## config.mk

```make
export PLATFORM = ihp-sg13g2
export DESIGN_NAME = ipsxe_floating_point_div_mul_v1_0
export DESIGN_NICKNAME = d
export VERILOG_FILES = /design/src/rtl/ipsxe_floating_point_div_mul_v1_0_pkg.sv /design/src/rtl/ipsxe_floating_point_div_mul_norm_v1_0.sv /design/src/rtl/ipsxe_floating_point_div_mul_v1_0.sv
export SDC_FILE = /design/constraint.sdc
export NUM_CORES = 2
export LEC_CHECK = 0
export ABC_CLOCK_PERIOD_IN_PS = 5170
export BUFFER_PORTS_ARGS = -buffer_cell sg13g2_buf_4
export CELL_PAD_IN_SITES_DETAIL_PLACEMENT = 0
export CELL_PAD_IN_SITES_GLOBAL_PLACEMENT = 1
export CORE_MARGIN = 25
export CORE_UTILIZATION = 35
export DETAILED_ROUTE_END_ITERATION = 16
export GPL_TIMING_DRIVEN = 1
export HOLD_SLACK_MARGIN = 0.12
export PLACE_DENSITY = 0.72
export SYNTH_ARGS = -nofsm -noshare
export SYNTH_HDL_FRONTEND = slang
export SYNTH_SLANG_ARGS = --single-unit
```

## constraint.sdc

```tcl
create_clock -name i_clk -period 5.17 [get_ports i_clk]
set_input_delay 0.2585 -clock i_clk [delete_from_list [all_inputs] [get_ports i_clk]]
set_output_delay 0.2585 -clock i_clk [all_outputs]
set_load 0.1 [all_outputs]
```

## src/rtl/ipsxe_floating_point_div_mul_v1_0_pkg.sv

```systemverilog
// Shared field widths, constants, operand classes and flag bundle for the
// reciprocal-multiply back end of the LUT divider.
package ipsxe_floating_point_div_mul_v1_0_pkg;

    localparam int unsigned FLT_WIDTH  = 32;
    localparam int unsigned EXP_WIDTH  = 8;
    localparam int unsigned FRAC_WIDTH = 23;
    localparam int unsigned MANT_WIDTH = FRAC_WIDTH + 1;
    localparam int unsigned PROD_WIDTH = 2 * MANT_WIDTH;
    localparam int unsigned EXPW       = EXP_WIDTH + 2;
    localparam int unsigned EXP_BIAS   = 127;
    localparam int unsigned EXP_INF    = (1 << EXP_WIDTH) - 1;

    localparam logic [FLT_WIDTH-1:0] QNAN = 32'h7FC0_0000;

    typedef enum logic [1:0] {
        CLS_ZERO = 2'd0,
        CLS_NORM = 2'd1,
        CLS_INF  = 2'd2,
        CLS_NAN  = 2'd3
    } fp_class_e;

    typedef enum logic [1:0] {
        SP_NONE = 2'd0,
        SP_NAN  = 2'd1,
        SP_INF  = 2'd2,
        SP_ZERO = 2'd3
    } special_e;

    typedef struct packed {
        logic overflow;
        logic underflow;
        logic divide_by_zero;
        logic invalid_op;
    } fp_flags_t;

    // Denormals fold into ZERO; the divider never produces or consumes them.
    function automatic fp_class_e fp_classify(input logic [FLT_WIDTH-1:0] x);
        logic [EXP_WIDTH-1:0]  e;
        logic [FRAC_WIDTH-1:0] f;
        e = x[FLT_WIDTH-2 -: EXP_WIDTH];
        f = x[FRAC_WIDTH-1:0];
        if (e == '0)
            return CLS_ZERO;
        if (e == '1)
            return (f == '0) ? CLS_INF : CLS_NAN;
        return CLS_NORM;
    endfunction

endpackage

```

## src/rtl/ipsxe_floating_point_div_mul_norm_v1_0.sv

```systemverilog
// S3 combinational normalize / round / range-check / pack of the 48-bit product.
// IPSXE_FLOATING_POINT_DIV_MUL_RNE_EN selects round-to-nearest-even, else truncation.
module ipsxe_floating_point_div_mul_norm_v1_0
    import ipsxe_floating_point_div_mul_v1_0_pkg::*;
(
    input  logic                   sign,
    input  logic signed [EXPW-1:0] exp_in,
    input  logic [PROD_WIDTH-1:0]  prod,
    output logic [FLT_WIDTH-1:0]   result,
    output logic                   overflow,
    output logic                   underflow
);

    localparam int unsigned MANT_EXT = MANT_WIDTH + 1;

    logic                   hi;
    logic [MANT_WIDTH-1:0]  mant;
    logic [MANT_WIDTH-1:0]  mant_fin;
    logic signed [EXPW-1:0] exp_fin;
    logic                   unused_bits;

    // Product lies in [1,4); bit 47 set means one extra exponent step.
    assign hi   = prod[PROD_WIDTH-1];
    assign mant = hi ? prod[PROD_WIDTH-1 -: MANT_WIDTH] : prod[PROD_WIDTH-2 -: MANT_WIDTH];

`ifdef IPSXE_FLOATING_POINT_DIV_MUL_RNE_EN
    logic                guard;
    logic                rnd;
    logic                sticky;
    logic                round_up;
    logic [MANT_EXT-1:0] mant_rnd;

    assign guard    = hi ? prod[MANT_WIDTH-1] : prod[MANT_WIDTH-2];
    assign rnd      = hi ? prod[MANT_WIDTH-2] : prod[MANT_WIDTH-3];
    assign sticky   = hi ? (|prod[MANT_WIDTH-3:0]) : (|prod[MANT_WIDTH-4:0]);
    assign round_up = guard & (rnd | sticky | mant[0]);
    assign mant_rnd = MANT_EXT'(mant) + MANT_EXT'(round_up);

    // A carry out of the rounder leaves 1.000..0 one binade higher.
    assign mant_fin    = mant_rnd[MANT_WIDTH] ? mant_rnd[MANT_WIDTH:1] : mant_rnd[MANT_WIDTH-1:0];
    assign exp_fin     = exp_in + $signed(EXPW'(hi)) + $signed(EXPW'(mant_rnd[MANT_WIDTH]));
    assign unused_bits = mant_fin[MANT_WIDTH-1];
`else
    assign mant_fin    = mant;
    assign exp_fin     = exp_in + $signed(EXPW'(hi));
    assign unused_bits = ^{mant_fin[MANT_WIDTH-1], prod[MANT_WIDTH-2:0]};
`endif

    always_comb begin
        overflow  = 1'b0;
        underflow = 1'b0;
        result    = {sign, exp_fin[EXP_WIDTH-1:0], mant_fin[FRAC_WIDTH-1:0]};
        if (exp_fin >= $signed(EXPW'(EXP_INF))) begin
            overflow = 1'b1;
            result   = {sign, {EXP_WIDTH{1'b1}}, {FRAC_WIDTH{1'b0}}};
        end else if (exp_fin <= $signed(EXPW'(0))) begin
            underflow = 1'b1;
            result    = {sign, {(FLT_WIDTH-1){1'b0}}};
        end
    end

endmodule

```

## src/rtl/ipsxe_floating_point_div_mul_v1_0.sv

```systemverilog
// Divider back end: q = a * (1/b), 3-stage IEEE-754 single multiply with special merge.
// IPSXE_FLOATING_POINT_DIV_MUL_RNE_EN enables round-to-nearest-even in S3 (default truncate).
module ipsxe_floating_point_div_mul_v1_0
    import ipsxe_floating_point_div_mul_v1_0_pkg::*;
(
    input  logic                 i_clk,
    input  logic                 i_reset,
    input  logic                 i_aclken,
    input  logic                 i_tvalid,
    input  logic [FLT_WIDTH-1:0] i_op_a,
    input  logic [FLT_WIDTH-1:0] i_reci,
    input  logic                 i_reci_dbz,
    input  logic                 i_reci_uf,
    output logic [FLT_WIDTH-1:0] o_result,
    output logic                 o_q_valid,
    output logic                 o_overflow,
    output logic                 o_underflow,
    output logic                 o_divide_by_zero,
    output logic                 o_invalid_op
);

    fp_class_e cls_a;
    fp_class_e cls_r;
    special_e  sp_c;
    fp_flags_t sp_flags_c;

    logic                   s1_valid;
    logic                   s1_sign;
    logic signed [EXPW-1:0] s1_exp;
    logic [MANT_WIDTH-1:0]  s1_mant_a;
    logic [MANT_WIDTH-1:0]  s1_mant_r;
    special_e               s1_sp;
    fp_flags_t              s1_flags;

    logic                   s2_valid;
    logic                   s2_sign;
    logic signed [EXPW-1:0] s2_exp;
    logic [PROD_WIDTH-1:0]  s2_prod;
    special_e               s2_sp;
    fp_flags_t              s2_flags;

    logic [FLT_WIDTH-1:0]   norm_result;
    logic                   norm_ovf;
    logic                   norm_uf;
    logic [FLT_WIDTH-1:0]   res_c;
    fp_flags_t              flags_c;

    assign cls_a = fp_classify(i_op_a);
    assign cls_r = fp_classify(i_reci);

    // Special-case decode in priority order; SP_NONE falls through to arithmetic.
    always_comb begin
        sp_c       = SP_NONE;
        sp_flags_c = '0;
        if (cls_a == CLS_NAN || (i_reci_dbz && cls_a == CLS_ZERO) ||
            (cls_a == CLS_INF && cls_r == CLS_ZERO)) begin
            sp_c                  = SP_NAN;
            sp_flags_c.invalid_op = 1'b1;
        end else if (i_reci_dbz) begin
            sp_c                      = SP_INF;
            sp_flags_c.divide_by_zero = 1'b1;
        end else if (cls_a == CLS_INF) begin
            sp_c = SP_INF;
        end else if (cls_a == CLS_ZERO || cls_r == CLS_ZERO || i_reci_uf) begin
            sp_c                 = SP_ZERO;
            sp_flags_c.underflow = i_reci_uf & (cls_a != CLS_ZERO);
        end
    end

    // S1 unpack / exponent add, S2 mantissa multiply.
    always_ff @(posedge i_clk) begin
        if (i_reset) begin
            s1_valid  <= 1'b0;
            s1_sign   <= 1'b0;
            s1_exp    <= '0;
            s1_mant_a <= '0;
            s1_mant_r <= '0;
            s1_sp     <= SP_NONE;
            s1_flags  <= '0;
            s2_valid  <= 1'b0;
            s2_sign   <= 1'b0;
            s2_exp    <= '0;
            s2_prod   <= '0;
            s2_sp     <= SP_NONE;
            s2_flags  <= '0;
        end else if (i_aclken) begin
            s1_valid  <= i_tvalid;
            s1_sign   <= i_op_a[FLT_WIDTH-1] ^ i_reci[FLT_WIDTH-1];
            s1_exp    <= $signed(EXPW'(i_op_a[FLT_WIDTH-2 -: EXP_WIDTH]))
                       + $signed(EXPW'(i_reci[FLT_WIDTH-2 -: EXP_WIDTH]))
                       - $signed(EXPW'(EXP_BIAS));
            s1_mant_a <= {1'b1, i_op_a[FRAC_WIDTH-1:0]};
            s1_mant_r <= {1'b1, i_reci[FRAC_WIDTH-1:0]};
            s1_sp     <= sp_c;
            s1_flags  <= sp_flags_c;
            s2_valid  <= s1_valid;
            s2_sign   <= s1_sign;
            s2_exp    <= s1_exp;
            s2_prod   <= PROD_WIDTH'(s1_mant_a) * PROD_WIDTH'(s1_mant_r);
            s2_sp     <= s1_sp;
            s2_flags  <= s1_flags;
        end
    end

    ipsxe_floating_point_div_mul_norm_v1_0 u_norm (
        .sign      (s2_sign),
        .exp_in    (s2_exp),
        .prod      (s2_prod),
        .result    (norm_result),
        .overflow  (norm_ovf),
        .underflow (norm_uf)
    );

    // Specials override the arithmetic result and carry their own flags.
    always_comb begin
        res_c             = norm_result;
        flags_c           = '0;
        flags_c.overflow  = norm_ovf;
        flags_c.underflow = norm_uf;
        case (s2_sp)
            SP_NAN: begin
                res_c   = QNAN;
                flags_c = s2_flags;
            end
            SP_INF: begin
                res_c   = {s2_sign, {EXP_WIDTH{1'b1}}, {FRAC_WIDTH{1'b0}}};
                flags_c = s2_flags;
            end
            SP_ZERO: begin
                res_c   = {s2_sign, {(FLT_WIDTH-1){1'b0}}};
                flags_c = s2_flags;
            end
            default: ;
        endcase
    end

    // S3 output register.
    always_ff @(posedge i_clk) begin
        if (i_reset) begin
            o_result         <= '0;
            o_q_valid        <= 1'b0;
            o_overflow       <= 1'b0;
            o_underflow      <= 1'b0;
            o_divide_by_zero <= 1'b0;
            o_invalid_op     <= 1'b0;
        end else if (i_aclken) begin
            o_result         <= res_c;
            o_q_valid        <= s2_valid;
            o_overflow       <= flags_c.overflow;
            o_underflow      <= flags_c.underflow;
            o_divide_by_zero <= flags_c.divide_by_zero;
            o_invalid_op     <= flags_c.invalid_op;
        end
    end

endmodule

```

-- After elaboration in Yosys (flattened, before gate mapping)
Cells that the tools add are included.
- $add $sub $neg: 3
- $mul: 1
- order comparisons: 2
- equality and inequality tests: 7
- multiplexer cells: 34
- bitwise logic cells: 2
- reduce and logical (&&, ||, !) cells: 14
- operator list (operator ; count):
    $pmux W32 S3 ; 1
    $mux W31 ; 2
    $mul A24 B24 Y48 ; 1
    $logic_not A23 Y1 ; 2
    $mux W2 ; 13
    $mux W23 ; 1
    $eq A8 B8 Y1 const B ; 2
    $logic_not A8 Y1 ; 2
    $mux W1 ; 16
    $add A10 B2 Y10 ; 1
    $ge A10 B9 Y1 const B ; 1
    $le A10 B1 Y1 const B ; 1
    $sub A9 B7 Y10 const B ; 1
    $add A8 B8 Y9 ; 1
    $eq A2 B2 Y1 const B ; 4
    $logic_not A2 Y1 ; 2
    $logic_or A1 B1 Y1 ; 4
    $mux W4 ; 1
    $reduce_or A3 Y1 ; 1
    $eq A2 B1 Y1 const B ; 1
    $logic_and A1 B1 Y1 ; 2
    $reduce_bool A2 Y1 ; 1
    $and A1 B1 Y1 ; 1
    $xor A1 B1 Y1 ; 1
- register bits: 167
- input bits: 70
- output and inout bits: 37
- word-level logic and storage cells: 86

-- Longest topological paths before layout
- depth in word-level cells: 12
- gate-level depth with buffers: 37
- mapped depth without buffers: 27

-- Cells and area by module
Synthesis repeated with hierarchy kept, for this count alone.
- cell total of the unflattened synthesis: 5869
- area, all modules: 65909.4 µm²
- modules (own cells, without submodules) (module ; instances ; cells each ; area each (µm²) ; seq. area each (µm²)):
    ipsxe_floating_point_div_mul_v1_0 ; 1 ; 5746 ; 64802.6 ; 8132.1
    ipsxe_floating_point_div_mul_norm_v1_0 ; 1 ; 123 ; 1106.8 ; 0.0

-- Worst setup path after synthesis
OpenSTA, ideal clock, no wires.
- kind: reg-to-reg
- start: reg s1_mant_r[0]
- end: reg s2_prod[45]
- setup time: 0.124 ns
- arrival: 3.872 ns
- data required time: 5.046 ns
- path slack: 1.174 ns
- cell stages (with the launch flop): 36
- cells stage by stage: dfrbpq_1 > buf_4 > nand2_1 > xnor2_1 > xnor2_1 > xnor2_1 > xor2_1 > or3_1 > buf_2 > and3_1 > buf_4 > or3_1 > buf_1 > a21o_1 > buf_2 > a21o_1 > a22oi_1 > buf_2 > or3_1 > a21oi_1 > o21ai_1 > a221oi_1 > buf_2 > a21o_1 > a221oi_1 > o21ai_1 > and2_1 > buf_2 > a22oi_1 > o21ai_1 > a21oi_2 > o21ai_1 > a21oi_2 > or3_1 > a21o_1 > a21oi_2
- word-level cells in the longest chain between the ends: 1
- ends and longest elaborated chain (element ; RTL line ; text):
    from (decl) ; ipsxe_floating_point_div_mul_v1_0.sv:31 ; logic [MANT_WIDTH-1:0] s1_mant_r;
    from (signal assigned) ; ipsxe_floating_point_div_mul_v1_0.sv:93 ; s1_mant_r <= {1'b1, i_reci[FRAC_WIDTH-1:0]};
    $mul A24 B24 Y48 ; ipsxe_floating_point_div_mul_v1_0.sv:99 ; s2_prod <= PROD_WIDTH'(s1_mant_a) * PROD_WIDTH'(s1_mant_r);
    to (signal assigned) ; ipsxe_floating_point_div_mul_v1_0.sv:99 ;
    to (decl) ; ipsxe_floating_point_div_mul_v1_0.sv:38 ; logic [PROD_WIDTH-1:0] s2_prod;
No other way between the ends.
A chain may end at the register's enable or synchronous reset.

-- Worst setup path in the final report
- start: reg s1_mant_a[1]
- end: reg s2_prod[46]
- word-level cells in the longest chain between the ends: 1
- ends and longest elaborated chain (element ; RTL line ; text):
    from (decl) ; ipsxe_floating_point_div_mul_v1_0.sv:30 ; logic [MANT_WIDTH-1:0] s1_mant_a;
    from (signal assigned) ; ipsxe_floating_point_div_mul_v1_0.sv:92 ; s1_mant_a <= {1'b1, i_op_a[FRAC_WIDTH-1:0]};
    $mul A24 B24 Y48 ; ipsxe_floating_point_div_mul_v1_0.sv:99 ;
No other way between the ends.

==> impl_summary.txt <==
----------------------------------------------------
[Synthesis]
  Flop and latch count out of synthesis ... 143
  Top-area cell type share of the netlist area ... 18.78%
  Synth Area per Inst ... 11.31 um2
  Mapped cell area ... 59280 um2
  Cell taking the most area after synthesis ... sg13g2_xnor2_1
  Number of instances in the synthesized netlist ... 5240
  Portion of the post-synthesis area used by sequential elements ... 11.82%
  Synth top area cells ... sg13g2_xnor2_1 19%, sg13g2_nand2_1 12%, sg13g2_dfrbpq_1 12%
  Ys Warns ... 1
  Most frequently used flop master after synthesis ... sg13g2_dfrbpq_1
  Post-synth cell types ... 37

[CTS]
  Clock tree from TritonCTS ... done
  Clock sink count ... 143
  Clock Root Buffer ... sg13g2_buf_16
  Count of H-tree levels built during CTS ... 5
  Later-pin clock latency in the skew report ... 0.31 ns
  Clock edge transition at the registers on the reported setup and hold paths ... 0.02 ns
  Clock Path Buffers ... 3
  CTS Buf Count ... 49

[Critical path]
  Critical path depth in cells ... 38
  Largest stage delay on the critical path ... 0.22 ns
  Nature of the critical path endpoint ... register
  Critical Path Most Common Cell ... sg13g2_buf_2
  Standard cell with the maximum stage delay on the critical path ... sg13g2_xor2_1
  Crit-path max FO ... 8
  Reg2reg path depth ... 38
  Critical setup path kind ... reg2reg
  R2R setup slack ... 0.35 ns
  Arrival time at the worst endpoint ... 5.00 ns
  WP data required ... 5.34 ns
  Count of buffering cells on the critical path with inverters included ... 11
  Top delay family on crit path ... compound AO/OA/AOI/OAI gates
  Critical Path Source Type ... register

[Placement]
  Global placement routability congestion ... 0.4923
  DPL Wire Length ... 121400 um
  Port bufs ... 106
  Placement-stage worst setup slack ... -0.04147 ns
  Total instance count after detailed placement ... 5475

[Timing]
  Endpoints failing hold ... 0
  Worst slack on hold paths ... 0.1493 ns
  Period Utilization, post-route ... 93.30%
  Post-layout min period ... 4.824 ns
  Slew Limit Fails ... 0
  # setup viols final ... 0
  Crit path setup slack, layout ... 0.3462 ns
  Max-fanout violation count ... 1
  Fmax ... 0.2073 GHz
  Worst-margin pin slew ... 0.4478 ns
  Final worst clock skew ... 0.02338 ns
  Relative slew margins ... 82.14%
  Unrepaired setup endpoints after global routing ... true

[Flow run]
  Reported max-cap violation count ... 0

[Power]
  Total power of the final layout ... 5.388 mW
  Leakage ... 6653 nW
  Power density relative to cell area ... 82.50 nW/um2
  Worst vdd rail ir drop ... 7.560 mV

[Cells and area]
  Number of diodes ... 0
  Post-Layout Cell Count ... 5796
  Post-layout nets ... 5853
  Final core utilization ... 38.94%
  Synth-to-Final Area Change ... 10.18%
  Share of post-route cells with drive strength above 1 ... 7.781%

[Routing]
  WL final ... 146400 um
  Detailed-route via count ... 35322
  DRC violation count after routing ... 0
  DR pass1 iterations ... 5
  Post-DRT Antenna Nets ... 0
  Post-detailed-route via-to-cell ratio ... 6.094
  Detailed-route wire length per cell ... 25.25 um
  Initial detailed-routing violation count ... 2071

[Floorplanning]
  Starting utilization of the core area ... 35.34%
  Num tapcells ... 0
  Area enclosed by the die boundary ... 213000 um2
  Die Y-Extent ... 461.5 um
  DIE WIDTH ... 461.5 um
  Core Footprint ... 167700 um2
  Number of top-level pins ... 107
  Placement Rows ... 108

[GRT]
  Wire length of the first global-routing pass ... 218700 um
  GR Overflow Total ... 0
  Largest net degree at the start of global routing ... 17
  Number of global-route vias before repair ... 32767
  Antenna violations before repair ... 0
  Combined global-route utilization of all metal layers ... 8.429%

[Worst hold path]
  Tightest Hold Check Type ... in2reg
  WHS Path Cells ... 3

[Outcome]
  Violated checks ... fanout limit
  Outcome ... finished, violations left

----------------------------------------------------
[metrics by stage]
step / cell area (um2) / TNS (ns)
finish: 65310 / 0
global route: 65310 / -0.7217
CTS: 62380 / 0
detailed placement: 59960 / -0.04147
global placement: 59960 / 0
floorplan: 60310 / 0
[layer usage]
layer | GRT usage, % | routed length (um)
Metal2 | 20.75 | 76970
Metal5 | 0 | 106
Metal3 | 13.50 | 62940
Metal4 | 0.1449 | 6336
[synth_stat cells (17+ instances only)]
master	count
sg13g2_buf_8	62
sg13g2_nand4_1	121
sg13g2_nor3_1	56
sg13g2_buf_2	84
sg13g2_buf_1	268
sg13g2_a21oi_1	378
sg13g2_buf_4	66
sg13g2_xor2_1	254
sg13g2_or2_1	120
sg13g2_a221oi_1	41
sg13g2_a21o_1	126
sg13g2_dfrbpq_1	143
sg13g2_o21ai_1	493
sg13g2_inv_1	116
sg13g2_nor2b_1	75
sg13g2_and3_1	37
sg13g2_and2_1	140
sg13g2_nand3_1	105
sg13g2_or3_1	29
sg13g2_a22oi_1	142
sg13g2_nand3b_1	17
sg13g2_nor4_1	30
sg13g2_nand2b_1	94
sg13g2_nor2_1	362
sg13g2_nand2_1	1017
sg13g2_mux2_1	44
sg13g2_xnor2_1	767
[state kept, by name, indices dropped and copies added (netlist names), 2 cells and up]
signal and count:
s1_exp 10, s1_flags 3, s2_exp 10, s1_mant_r 23, s1_mant_a 24, s1_sp 2, s2_flags 3, s2_prod 25
o_result 32, s2_sp 2
[worst paths after layout]
check,end,from
worst max-delay path,s2_prod[46],s1_mant_a[1]
worst max register to register,s2_prod[46],s1_mant_a[1]
worst min-delay path,s1_mant_r[20],i_reci[20]
worst min register to register,o_q_valid,s2_valid
[worst register-to-register path, delay by kind of cell, from the launching register on]
kind | cells | stage delay (ns)
compound gates | 15 | 1.67
buf+inv | 11 | 1.26
xor+xnor | 8 | 1.18
simple gates | 4 | 0.37
flops | 1 | 0.19
[cells by family after synthesis]
family	count (synthesis)	share of synthesized area (%)
compound gates	1189	19.86
other cells	1	0.01224
xor+xnor	1021	25.00
simple gates	2232	31.18
flops	143	11.82
mux	44	1.347
buf+inv	610	10.79
[cell type report]
class	count	area, um2
clock buffers	49	2223
clock inverters	15	81.65
fillers	11161	102400
inverters	116	633.2
multi-input cells	4486	46160
flip-flops and latches	143	7051
tie cells	143	1038
repair buffers	844	8129
[placed cells by master (no fill, tap or decap), types with 29 or more instances in the layout]
cell	netlist	final
sg13g2_nand4_1	121	121
sg13g2_buf_2	84	127
sg13g2_buf_1	268	526
sg13g2_and2_1	140	140
sg13g2_nand2b_1	94	93
sg13g2_and3_1	37	35
sg13g2_or2_1	120	119
sg13g2_xor2_1	254	254
sg13g2_or3_1	29	29
sg13g2_nor2_1	362	351
sg13g2_buf_8	62	38
sg13g2_nand2_1	1017	995
sg13g2_o21ai_1	493	493
sg13g2_a221oi_1	41	41
sg13g2_xnor2_1	767	767
sg13g2_buf_4	66	130
sg13g2_inv_1	116	130
sg13g2_nor2b_1	75	74
sg13g2_nor3_1	56	51
sg13g2_buf_16	14	49
sg13g2_a21o_1	126	126
sg13g2_dfrbpq_1	143	118
sg13g2_a22oi_1	142	142
sg13g2_tiehi	1	143
sg13g2_nand3_1	105	105
sg13g2_mux2_1	44	43
sg13g2_a21oi_1	378	364
[report_power, final]
| part | total [mW] | switching, mW | internal [mW] |
|---|---|---|---|
| Sequential | 1.65 | 0.0547 | 1.59 |
| Combinational | 1.82 | 1.08 | 0.738 |
| Clock | 1.93 | 0.540 | 1.38 |
| Total | 5.39 | 1.67 | 3.71 |
[what timing repair did]
action	CTS	global route
setup endpoints to repair	3	19
hold endpoints to repair	4	19
setup buffers	6	228
pin swaps	4	212
gates resized for setup	1	211
hold buffers	4	19
cloned	0	0
(Power assumes the default switching activity.)
